$ cat src/rtl/load_store_unit.sv
`default_nettype none
// ============================================================================
// Module      : load_store_unit
// Description : RISC-V byte/halfword/word load-store stage. Takes the ALU
//               result as effective address, drives a single-outstanding
//               req/ack data bus and returns sign/zero-extended load data.
//               Misaligned and illegal accesses fault without a bus cycle.
// Revision    : 1.0 - initial release
// ============================================================================
module load_store_unit #(
  parameter int XLEN = 32
) (
  input  logic            clk,
  input  logic            reset,
  input  logic            start,
  input  logic            is_store,
  input  logic [2:0]      funct3,
  input  logic [XLEN-1:0] addr,
  input  logic [XLEN-1:0] store_data,
  output logic            busy,
  output logic            done,
  output logic            misaligned,
  output logic            illegal,
  output logic [XLEN-1:0] load_data,
  output logic            mem_req,
  output logic            mem_we,
  output logic [XLEN-1:0] mem_addr,
  output logic [XLEN-1:0] mem_wdata,
  output logic [3:0]      mem_wstrb,
  input  logic            mem_ack,
  input  logic [XLEN-1:0] mem_rdata
);

  typedef enum logic [1:0] {
    S_IDLE = 2'd0,
    S_REQ  = 2'd1,
    S_DONE = 2'd2
  } state_t;

  state_t          r_state;
  state_t          w_next;

  logic            r_is_store;
  logic [2:0]      r_funct3;
  logic [XLEN-1:0] r_addr;
  logic [XLEN-1:0] r_store_data;
  logic            r_misaligned;
  logic            r_illegal;
  logic [XLEN-1:0] r_load_data;

  logic            w_illegal;
  logic            w_misaligned;
  logic            w_accept;
  logic [1:0]      w_off;
  logic [XLEN-1:0] w_shifted;
  logic [XLEN-1:0] w_load_ext;
  logic [XLEN-1:0] w_wdata;
  logic [3:0]      w_wstrb;

  // Decode of the incoming request: only meaningful while accepting in IDLE.
  // Stores have no unsigned variants, so any funct3[2]=1 store is illegal.
  assign w_illegal    = (funct3 == 3'b011) || (funct3 == 3'b110) ||
                        (funct3 == 3'b111) || (is_store && funct3[2]);
  assign w_misaligned = ((funct3[1:0] == 2'b01) && addr[0]) ||
                        ((funct3 == 3'b010) && (addr[1:0] != 2'b00));
  assign w_accept     = (r_state == S_IDLE) && start;

  // State register.
  always_ff @(posedge clk) begin
    if (reset) r_state <= S_IDLE;
    else       r_state <= w_next;
  end

  // Next-state logic; faults skip the bus cycle and go straight to DONE.
  always_comb begin
    w_next = r_state;
    case (r_state)
      S_IDLE: begin
        if (start) w_next = (w_illegal || w_misaligned) ? S_DONE : S_REQ;
      end
      S_REQ: begin
        if (mem_ack) w_next = S_DONE;
      end
      S_DONE:  w_next = S_IDLE;
      default: w_next = S_IDLE;
    endcase
  end

  // Request capture: operands and fault flags are frozen for the whole access.
  always_ff @(posedge clk) begin
    if (reset) begin
      r_is_store   <= 1'b0;
      r_funct3     <= 3'b000;
      r_addr       <= '0;
      r_store_data <= '0;
      r_misaligned <= 1'b0;
      r_illegal    <= 1'b0;
    end else if (w_accept) begin
      r_is_store   <= is_store;
      r_funct3     <= funct3;
      r_addr       <= addr;
      r_store_data <= store_data;
      r_illegal    <= w_illegal;
      r_misaligned <= w_misaligned && !w_illegal;
    end
  end

  // Load alignment and extension from the addressed byte lane.
  assign w_off     = r_addr[1:0];
  assign w_shifted = mem_rdata >> {w_off, 3'b000};

  // Extension selected by the latched width code.
  always_comb begin
    w_load_ext = w_shifted;
    case (r_funct3)
      3'b000:  w_load_ext = {{(XLEN-8){w_shifted[7]}}, w_shifted[7:0]};
      3'b100:  w_load_ext = {{(XLEN-8){1'b0}}, w_shifted[7:0]};
      3'b001:  w_load_ext = {{(XLEN-16){w_shifted[15]}}, w_shifted[15:0]};
      3'b101:  w_load_ext = {{(XLEN-16){1'b0}}, w_shifted[15:0]};
      default: w_load_ext = w_shifted;
    endcase
  end

  // Store lane replication and byte strobes.
  always_comb begin
    w_wdata = r_store_data;
    w_wstrb = 4'b1111;
    case (r_funct3[1:0])
      2'b00: begin
        w_wdata = {4{r_store_data[7:0]}};
        w_wstrb = 4'b0001 << w_off;
      end
      2'b01: begin
        w_wdata = {2{r_store_data[15:0]}};
        w_wstrb = w_off[1] ? 4'b1100 : 4'b0011;
      end
      default: begin
        w_wdata = r_store_data;
        w_wstrb = 4'b1111;
      end
    endcase
  end

  // Load result register: only updated by a completed load.
  always_ff @(posedge clk) begin
    if (reset)                                          r_load_data <= '0;
    else if (r_state == S_REQ && mem_ack && !r_is_store) r_load_data <= w_load_ext;
  end

  // Bus outputs are gated to REQ so the bus is quiet in IDLE/DONE.
  assign busy       = (r_state != S_IDLE);
  assign done       = (r_state == S_DONE);
  assign misaligned = done && r_misaligned;
  assign illegal    = done && r_illegal;
  assign load_data  = r_load_data;
  assign mem_req    = (r_state == S_REQ);
  assign mem_we     = mem_req && r_is_store;
  assign mem_addr   = mem_req ? {r_addr[XLEN-1:2], 2'b00} : '0;
  assign mem_wdata  = mem_we ? w_wdata : '0;
  assign mem_wstrb  = mem_we ? w_wstrb : 4'b0000;

endmodule
`default_nettype wire

$ cat config.mk
export PLATFORM = asap7
export DESIGN_NAME = load_store_unit
export DESIGN_NICKNAME = d
export VERILOG_FILES = /design/src/rtl/load_store_unit.sv
export SDC_FILE = /design/constraint.sdc
export NUM_CORES = 1
export LEC_CHECK = 0
export ABC_CLOCK_PERIOD_IN_PS = 250
export BUFFER_PORTS_ARGS = -buffer_cell BUFx4_ASAP7_75t_R
export CORE_MARGIN = 1
export CORE_UTILIZATION = 51
export CORNER = BC
export CTS_BUF_LIST = BUFx4_ASAP7_75t_R BUFx8_ASAP7_75t_R BUFx16f_ASAP7_75t_R
export DETAILED_ROUTE_END_ITERATION = 7
export GPL_TIMING_DRIVEN = 0
export PLACE_DENSITY = 0.86
export SLEW_MARGIN = 5
export SYNTH_ARGS = -nofsm -noshare
export SYNTH_HDL_FRONTEND = slang
export SYNTH_SLANG_ARGS = --single-unit
$ cat constraint.sdc
# times in ps, capacitances in fF
create_clock -name clk -period 250 [get_ports clk]
set_clock_uncertainty 15 [all_clocks]
set_input_delay 50 -clock clk [delete_from_list [all_inputs] [get_ports clk]]
set_output_delay 50 -clock clk [all_outputs]
set_load 0.5 [all_outputs]
==> results of run 1 <==
-- cells by family after synthesis --
kind of cell,share of synthesized area [%]
buffers and inverters,9.36
other,0.0536
and+or+nand+nor,21.3
AOI/OAI and AO/OA,32.1
DFF,37.2
-- through the flow --
stage | power [mW] | setup WS (ps)
final | 1.62 | -16.4
after floorplan | 1.08 | 25.6
after global placement | 1.21 | -7.78
after CTS | 1.60 | -14.7
after global routing | 1.66 | -20.8
after detailed placement | 1.22 | -9.33
-- layout make-up --
| class | count | area, sq um | area share [%] |
|---|---|---|---|
| Sequential cell | 104 | 30.4 | 27.1 |
| Multi-Input combinational cell | 404 | 43.9 | 39.3 |
| Timing Repair Buffer | 225 | 24.1 | 21.6 |
| Inverter | 63 | 2.89 | 2.58 |
| Tap cell | 92 | 2.68 | 2.40 |
| Tie cell | 2 | 0.0875 | 0.0782 |
| Buffer | 57 | 5.92 | 5.29 |
| Clock buffer | 12 | 1.66 | 1.49 |
| Clock inverter | 3 | 0.233 | 0.208 |
-- power by group through the flow --
stage	clock network (mW)	logic, mW	registers [mW]
2_1_floorplan	0	0.322	0.758
3_3_place_gp	0	0.445	0.763
3_5_place_dp	0	0.452	0.764
4_1_cts	0.391	0.475	0.739
5_1_grt	0.407	0.508	0.743
6_report	0.390	0.491	0.740
-- routing by layer --
metal | global-route usage (%) | vias up | routed length, um
M7 | 0 | - | 0
M6 | 0 | 0 | 0
M5 | 4.01 | 0 | 104
M4 | 6.07 | 124 | 336
M3 | 25.0 | 597 | 1070
M2 | 26.4 | 3661 | 742
M1 | - | 2647 | -
-- sequential cells by signal, summed over array words and instances (netlist names) --
signal / count
load_data: 32
r_state: 2
r_is_store: 1
r_illegal: 1
r_addr: 32
r_funct3: 3
r_misaligned: 1
r_store_data: 32
-- cells in the final DEF, fill, tap and decap left out, drive strengths merged, types with 11 or more instances in the layout --
master,count
AO21,21
DFFHQN,104
AOI221,24
OA211,110
OR3,11
NAND2,97
INV,66
AND2,28
BUF,294
AOI21,18
OR2,12
NOR2,40
-- worst paths after layout --
check / startpoint / endpoint / slack (ps) / depth (start not counted)
max: r_funct3[0]$_SDFFE_PP0P_ / mem_wdata[29] / -16 / 5
min: reset / load_data[10]$_SDFFE_PP0P_ / 4 / 2
min reg2reg: load_data[20]$_SDFFE_PP0P_ / load_data[20]$_SDFFE_PP0P_ / 28 / 1
max reg2reg: r_addr[0]$_SDFFE_PP0P_ / load_data[22]$_SDFFE_PP0P_ / 24 / 7
-- repair_timing --
item                                    CTS  global route
gates resized for setup                  89            39
cloned                                    2             3
setup buffers                            11             3
endpoints found under the setup margin   67            68
pin swaps                                14             5
-- worst max-delay path: cells and delay by family, from the launching register on --
family | cells | cell delay (ps)
buf+inv | 2 | 36
simple gates | 1 | 16
compound gates | 2 | 40
flops | 1 | 58
==> summary.md, run 1 <==
| Metric | Value |
|---|---|
| Layout area overhead | 37.1% |
| N_diodes | 0 |
| Max IR drop VDD | 5.79 mV |
| H-tree depth | 3 |
| Final hold viol count | 0 |
| Via Count | 7029 |
| Top FF cell, synth | DFFHQNx1 |
| Violated checks | setup timing |
| Switching Fraction | 30.1% |
| Placed Area | 105 sq um |
| Ports | 210 |
| Detailed-route DRC error count | 0 |
| 1st-iter DRT viols | between 200 and 250 |
| Die span in x | 14.7 um |
| Slew Limit Fails | 0 |
| Final-stage net count | 970 |
| Max Cap Viol | 0 |
| Distinct cells, synth | 28 |
| Switching power | a little under 0.5 mW |
| Period utilisation layout | 107% |
| Clk pwr share | 24.1% |
| Sequential cell area fraction in the yosys report | between 30% and 40% |
| WHS | 4.24 ps |
| Leakage | 76.9 nW |
| Die area | between 200 and 250 sq um |
| Pin count of the biggest net entering global routing | 29 |
| 1st-pass router iterations | 3 |
| GPL Wtd Cong | 0.580 |
| Antenna viol nets, final | 0 |
| Drt total wl | approximately 2.3 mm |
| Final Setup Violations | 63 |
| Grt ovf | 0 |
| Core area | approximately 160 sq um |
| Final min period | 266 ps |
| Logic pwr share | a little under a third |
| # clock sinks | 104 |
| Unrepaired setup endpoints after global routing | true |
| DP HPWL | 1.77 mm |
| Row count | 46 |
| Post-Layout Cell Count | 962 |
| Layout Utilization | 71.6% |
| CP max stage delay | 58 ps |
| Worst path cell trace | BUFx6f, OR2x2, OA211x2, AOI211x1, BUFx4f |
| Hold crit path type | in -> reg |
| Status | finished, violations left |
| First-pass GRT wire length | 3.42 mm |
| Fraction of layout cells with a size suffix above 1 | a little over half |
| Count leader, synth | OA211x2 |
| Synth top area cells | DFFHQNx1 37%, OA211x2 16%, NAND2x1 10% |
| Via count of the first global-routing pass | 6665 |
| CTS hold repair buffers | 0 |
| Port bufs | around 210 |
| Synth cell count leaders | 110 x OA211x2, 104 x DFFHQNx1, 97 x NAND2x1 |
| Slack of the critical path | -16.4 ps |
| Critical path startpoint category | flop |
| Final-layout fill cell count | 777 |
| Post-synth top area cell | DFFHQNx1 |
| Critical path's slowest cell | DFFHQNx2 |
| Post-DR wirelength/cell | between 2 and 2.5 um |
| Die Y | 14.7 um |
| Overall global routing resource usage | 12.6% |
| Synth Cell Area | a little over 80 sq um |
| Inst Count DP | slightly above 900 |
| Clock Latency Late Sink | 50 ps |
| CTS max path bufs | 2 |
| Least-Margin Pin Slew | 45.2 ps |
| Vias/cell | 7.31 |
| CTS tree | built |
| Post-synthesis async set-or-reset flop share | 0% |
| Final instance area | roughly 110 sq um |
| Top-area cell type share of the netlist area | 37.2% |
| Critical Path Sink Type | primary output |
| Ys Warns | 1 |
| Seq pwr share | a little under half |
| Clock tree root driver cell | BUFx4 |
| CTS buffer count | 9 |
| Initial cell density of the core | 52.2% |
| Slew HR | 85.9% |
| TNS Setup | -520 ps |
| Clock Pin Slew Worst Setup and Hold Paths | 23 ps |
| Setup CP Type | reg -> out |
| Int Power | 1.13 mW |
| F_max | 3.75 GHz |
| WP data arrival | 201 ps |
| Required time of the critical path | 185 ps |
| Syn Area/Cell | 0.129 sq um |
| Power Dens Cells | 14500 nW/um^2 |
| Seq cells post-synth | 104 |
| Crit path max fanout | 6 |
| Cell count after synthesis | about 630 |
Note: power is estimated with default switching activity, not from simulation.
==> run 2, diff against run 1 <==
- ABC_AREA: unset -> 1
- PLACE_DENSITY: 0.86 -> 0.85
==> run 2 against run 1 <==
Against the previous run: the flow still finishes with violations (setup timing); synthesized cell count is 20% higher; fmax grew 1.6%; cell area up 7.9%; first-iteration DRC count shrank 64%; sequential share of layout area decreased by 2.0 points; die area rose by 7.0%; non-clock buffer count rose by 10; hold slack improved by 2.3 ps; area after synthesis is 8.1% higher; wire length increased by 0.89%; critical path type unchanged; largest cell class unchanged.
==> summary.md, run 2 <==
| Metric | Value |
|---|---|
| Hold Startpoint | reset |
| Least-Margin Pin Slew | 63.6 ps (+18.4 ps) |
| Post-synth top area cell | DFFHQNx1 |
| Post-Layout Cell Count | 1100 (+14%) |
| Ys Warns | 1 (unchanged) |
| Clock tree root driver cell | BUFx4 |
| Via Count | 7325 (+4.2%) |
| WP data arrival | 197 ps (-4 ps) |
| Cell count after synthesis | 759 (+20%) |
| Critical path startpoint category | flop |
| CTS max path bufs | 2 (unchanged) |
| GPL Wtd Cong | 0.588 (+1.4%) |
| Required time of the critical path | 185 ps (about the same) |
| Tot Pwr | 1.66 mW (+2.6%) |
| Power Dens Cells | 13800 nW/um^2 (-4.9%) |
| 1st-pass router iterations | 3 (unchanged) |
| Distinct cells, synth | 22 (-21%) |
| CP endpoint | mem_wdata[30] |
| Top-area cell type share of the netlist area | 34.4% (-2.8 points) |
| Max IR drop VDD | 5.59 mV (-3.5%) |
| Crit path max fanout | 5 (-1) |
| Layout Utilization | 71.0% (-0.59 points) |
| Layout area overhead | 36.9% |
| R2R depth | 11 (+4) |
| N_diodes | 0 (unchanged) |
| Most common cell after layout, fill and taps aside | BUFx4 |
| Max Cap Viol | 0 (unchanged) |
| Period utilisation layout | 105% (-1.6 points) |
| H-tree depth | 3 (unchanged) |
| Final instance area | 121 sq um (+7.9%) |
| Pin count of the biggest net entering global routing | 17 (-41%) |
| Final min period | 262 ps (-4.12 ps) |
| CTS tree | built |
| Synth cell count leaders | 144 x OA21x2, 105 x INVx1, 104 x DFFHQNx1 |
| Vias/cell | 6.66 (-8.9%) |
| DP HPWL | 1.72 mm (-2.5%) |
| Antenna viol nets, final | 0 (unchanged) |
| Hold crit path type | in -> reg |
| Inst Count DP | 1062 (+14%) |
| WHS | 6.54 ps (+2.29 ps) |
| Seq cells post-synth | 104 (unchanged) |
| Ports | 210 (unchanged) |
| Die area | 230 sq um (+7.0%) |
| Crit. Startpoint | r_funct3[1]$_SDFFE_PP0P_ |
| Overall global routing resource usage | 11.9% (-0.70 points) |
| Unrepaired setup endpoints after global routing | true |
| Sequential cell area fraction in the yosys report | 34.4% (-2.8 points) |
| Port bufs | 206 (unchanged) |
| Setup CP Type | reg -> out |
| Count leader, synth | OA21x2 |
| Final-layout fill cell count | 876 (+13%) |
| Worst R2R Setup Slack | 22 ps (-2 ps) |
| Critical Path Sink Type | primary output |
| Die span in x | 15.2 um (+3.4%) |
| Worst r2r src | r_state[1]$_SDFFE_PP0P_ |
| CTS buffer count | 9 (unchanged) |
| Row count | 48 (+4.3%) |
| Commonest non-fill, non-tap cells in the layout | 163 x BUFx4, 144 x OA21x2, 103 x DFFHQNx1 |
| Post-synthesis async set-or-reset flop share | 0% (unchanged) |
| Placed Area | 112 sq um (+6.4%) |
| Post-DR wirelength/cell | 2.06 um (-12%) |
| 1st-iter DRT viols | 78 (-64%) |
| Clock Latency Late Sink | 50 ps (about the same) |
| Drt total wl | 2.27 mm (+0.89%) |
| Slew Limit Fails | 0 (unchanged) |
| F_max | 3.81 GHz (+1.6%) |
| Slack of the critical path | -12.3 ps (+4.12 ps) |
| Grt ovf | 0 (unchanged) |
| Status | finished, violations left |
| Clock Pin Slew Worst Setup and Hold Paths | 23 ps (about the same) |
| Fraction of layout cells with a size suffix above 1 | 52.3% (-1.0 points) |
| # clock sinks | 104 (unchanged) |
| Synth Cell Area | 88.2 sq um (+8.1%) |
| Via count of the first global-routing pass | 6836 (+2.6%) |
| Final hold viol count | 0 (unchanged) |
| Detailed-route DRC error count | 0 (unchanged) |
| Core area | 170 sq um (+8.8%) |
| Initial cell density of the core | 51.9% (-0.35 points) |
| Leakage | 87.3 nW (+14%) |
| Slew HR | 80.1% (-5.7 points) |
| Post-place setup slack | -0.338 ps (+8.99 ps) |
| Synth top area cells | DFFHQNx1 34%, OA21x2 17%, AOI21x1 8.1% |
| First-pass GRT wire length | 3.43 mm (+0.38%) |
| Die Y | 15.2 um (+3.4%) |
| TNS Setup | -289 ps (+231 ps) |
| Violated checks | setup timing |
| Syn Area/Cell | 0.116 sq um (-10%) |
| Top FF cell, synth | DFFHQNx1 |
| Worst reg2reg path endpoint | load_data[20]$_SDFFE_PP0P_ |
| Final-stage net count | 1104 (+14%) |
| Final Setup Violations | 47 (-25%) |
run 2: cell count changes after synthesis, moves of 11 or more:
cell      before  now
AO21x1        21   34
OAI21x1       10   40
AND2x2        27   41
OR2x2         12    0
AOI221x1      24    0
AOI21x1       18   61
OA211x2      110    9
INVx1         62  105
OA21x2         6  144
OR3x1         11    0
NAND2x1       97   44
AND3x1         4   55
run 2: layout make-up:
class	count	area, sq um	share of cell area [%]
multi-input combinational	479	48.1	39.8
sequential	104	30.3	25.1
timing repair buffer	232	25.8	21.4
buffer	60	6.50	5.38
inverter	112	5.26	4.36
tap	96	2.80	2.32
clock buffer	12	1.59	1.32
clock inverter	3	0.262	0.217
tie	2	0.0875	0.0724
run 2: how the worst min path moves through the flow:
stage                     cells after the start                   endpoint  slack [ps]
after floorplan                               1     r_illegal$_SDFFE_PP0P_          24
after global placement                        1     r_illegal$_SDFFE_PP0P_          26
after detailed placement                      1     r_illegal$_SDFFE_PP0P_          26
after CTS                                     3  r_misaligned$_SDFFE_PP0P_           4
after global routing                          3  r_misaligned$_SDFFE_PP0P_           4
final                                         3  r_misaligned$_SDFFE_PP0P_           7
run 2: what timing repair did:
action / CTS / global route
endpoints found under the hold margin: 3 / 0
resized for setup: 79 / 80
setup buffers: 10 / 7
hold buffers: 1 / 0
pin swaps: 8 / 15
setup endpoints to repair: 67 / 66
cloned: 4 / 5
run 2: cells by family after synthesis:
group | count (synthesis) | share of synthesized area [%]
AO/OA/AOI/OAI | 289 | 34.8
AND/OR/NAND/NOR | 189 | 19.3
buffers and inverters | 176 | 11.6
flip-flops | 104 | 34.4
other | 1 | 0.0496
run 2: critical path, stage by stage (launching register included):
cell	delay [ps]
DFFHQNx1	50
BUFx6f	22
BUFx12f	15
AND3x1	13
AO21x1	16
OA21x2	18
BUFx6f	11
run 2: metal layers:
metal  routed length, um  up-vias  global-route usage, %  share of wire, %
M7                     0        -                      0                 0
M6                     0        0                      0                 0
M5                   148        0                   5.08               6.5
M4                   293      128                   5.35                13
M3                  1030      478                   22.0                45
M2                   799     3779                   26.0                35
M1                     -     2940                      -                 -
run 2: power by group:
group | internal [mW] | switching [mW]
registers | 0.691 | 0.0218
logic | 0.288 | 0.277
clock network | 0.167 | 0.219
==> run 3, diff against run 2 <==
- ABC_CLOCK_PERIOD_IN_PS: 250 -> 310
- PLACE_DENSITY: 0.85 -> 0.8
- clock period: 250 -> 310 ps (I/O delays scaled with it)
==> run 3 against run 2 <==
Against the previous run: the flow now finishes without violations; critical path depth grew 1; die area is the same; via count shrank 3.3%; highest routed layer unchanged.
==> summary.md, run 3 (synthesis gave the netlist of run 2 again) <==
| Metric | Value |
|---|---|
| Status | finished, final reports clean |
| Slew HR | 80.7% (+0.61 points) |
| F_max | 3.34 GHz |
| Switching power | 0.409 mW (-21%) |
| Commonest non-fill, non-tap cells in the layout | 215 x BUFx4, 144 x OA21x2, 104 x INVx1 |
| Leakage | 77.5 nW (-11%) |
| Final hold viol count | 0 (unchanged) |
| Clock Pin Slew Worst Setup and Hold Paths | 23 ps (about the same) |
| 1st-iter DRT viols | 117 (+50%) |
| Int Power | 0.906 mW (-21%) |
| 1st-pass router iterations | 3 (unchanged) |
| Setup CP Type | reg -> out |
| Slew Limit Fails | 0 (unchanged) |
| Crit. Startpoint | r_is_store$_SDFFE_PP0P_ |
| GPL Wtd Cong | 0.580 (-1.4%) |
| Port bufs | 206 (unchanged) |
| CTS buffer count | 9 (unchanged) |
| DP HPWL | 1.75 mm (+1.2%) |
| Final Setup Violations | 0 (-100%) |
| # clock sinks | 104 (unchanged) |
| Period utilisation layout | a little over nine tenths |
| Hold crit path type | in -> reg |
| Detailed-route DRC error count | 0 (unchanged) |
| WP data arrival | 222 ps (+25 ps) |
| Max Cap Viol | 0 (unchanged) |
| Hold Startpoint | reset |
| Die area | 230 sq um (unchanged) |
| WHS | 5.74 ps (-0.792 ps) |
| Power Dens Cells | 11500 nW/um^2 (-17%) |
| Max IR drop VDD | 3.45 mV (-38%) |
| Drt total wl | 2.17 mm (-4.5%) |
| Die Y | 15.2 um (unchanged) |
| Required time of the critical path | 233 ps (+48 ps) |
| Overall global routing resource usage | 11.6% (-0.26 points) |
| Fraction of layout cells with a size suffix above 1 | 50.2% (-2.1 points) |
| Post-DR wirelength/cell | 2.01 um (-2.5%) |
| Via Count | 7085 (-3.3%) |
| Clock tree root driver cell | BUFx4 |
| Ports | 210 (unchanged) |
| Seq pwr share | 43.6% (+0.8 points) |
| Worst r2r src | r_state[1]$_SDFFE_PP0P_ |
| Critical Path Sink Type | primary output |
| H-tree depth | 3 (unchanged) |
| Final-stage net count | 1081 (-2.1%) |
| Row count | 48 (unchanged) |
| N_diodes | 0 (unchanged) |
| Clock Latency Late Sink | 51 ps (about the same) |
| Switching Fraction | 31.1% (-0.059 points) |
| TNS Setup | 0 ps (+289 ps) |
| Unrepaired setup endpoints after global routing | false |
| Least-Margin Pin Slew | 61.7 ps (-1.96 ps) |
| Antenna viol nets, final | 0 (unchanged) |
| Layout area overhead | 29.8% |
| Pin count of the biggest net entering global routing | 18 (+1) |
| Final-layout fill cell count | 986 (+13%) |
| Die span in x | 15.2 um (unchanged) |
| Logic pwr share | 31.1% (-2.9 points) |
| Clk pwr share | 25.3% (+2.1 points) |
| Most common cell after layout, fill and taps aside | BUFx4 |
| Grt ovf | 0 (unchanged) |
| CTS max path bufs | 2 (unchanged) |
| CTS tree | built |
| Critical path startpoint category | flop |
| Layout Utilization | 67.3% (-3.7 points) |
| Final min period | 299 ps |
| Via count of the first global-routing pass | 6752 (-1.2%) |
| Core area | 170 sq um (unchanged) |
| Crit path max fanout | 10 (+5) |
| First-pass GRT wire length | 3.36 mm (-2.2%) |
| Vias/cell | 6.57 (-1.3%) |
| Initial cell density of the core | 51.9% (unchanged) |
==> run 3: area by class of cell <==
cell class	instances	area [sq um]	share of cell area, %
buffer	64	5.26	4.60
clock buffer	12	1.74	1.52
clock inverter	4	0.539	0.471
inverter	112	5.06	4.42
multi-input combinational	478	47.7	41.6
sequential	104	30.3	26.5
tap	96	2.80	2.44
tie	2	0.0875	0.0764
timing repair buffer	206	21.0	18.4
==> run 3: through the flow <==
stage	worst slack (ps)	std cells	instance area, sq um	power, mW
after CTS	0.283	1078	114	1.32
final	11.0	1078	115	1.32
after floorplan	83.1	760	88.3	0.896
after global placement	47.0	1062	112	0.999
after detailed placement	46.0	1062	112	1.00
after global routing	1.06	1078	115	1.35
==> run 3: worst paths after layout <==
check / endpoint / slack (ps) / cells after the start
max: mem_wdata[31] / 11 / 7
min: r_misaligned$_SDFFE_PP0P_ / 6 / 2
max reg2reg: r_store_data[13]$_SDFFE_PP0P_ / 110 / 7
min reg2reg: r_illegal$_SDFFE_PP0P_ / 27 / 1
==> run 3: timing repair <==
action,in CTS,in global routing
gates resized for setup,3,5
setup buffers,0,0
setup endpoints to repair,23,23
hold buffers,0,0
hold endpoints to repair,0,0
==> run 3: critical path, stage by stage, from the launching register on <==
cell and delay [ps]:
DFFHQNx1 38, INVx1 14, BUFx3 22, AND3x1 20, BUFx3 20, BUFx4f 20
OA21x2 17, BUFx4 17
==> run 3: routing by layer <==
metal  wire length [um]  global-route usage (%)
M5                  143                    4.90
M2                  787                    24.8
M6                    0                       0
M3                  983                    21.8
M4                  253                    5.61
M7                    0                       0
==> run 3: power by group through the flow <==
stage | Clock (mW) | Combinational [mW] | Sequential, mW
floorplan | 0 | 0.304 | 0.592
finish | 0.333 | 0.409 | 0.574
global route | 0.348 | 0.426 | 0.576
CTS | 0.335 | 0.409 | 0.574
detailed placement | 0 | 0.407 | 0.593
global placement | 0 | 0.406 | 0.593
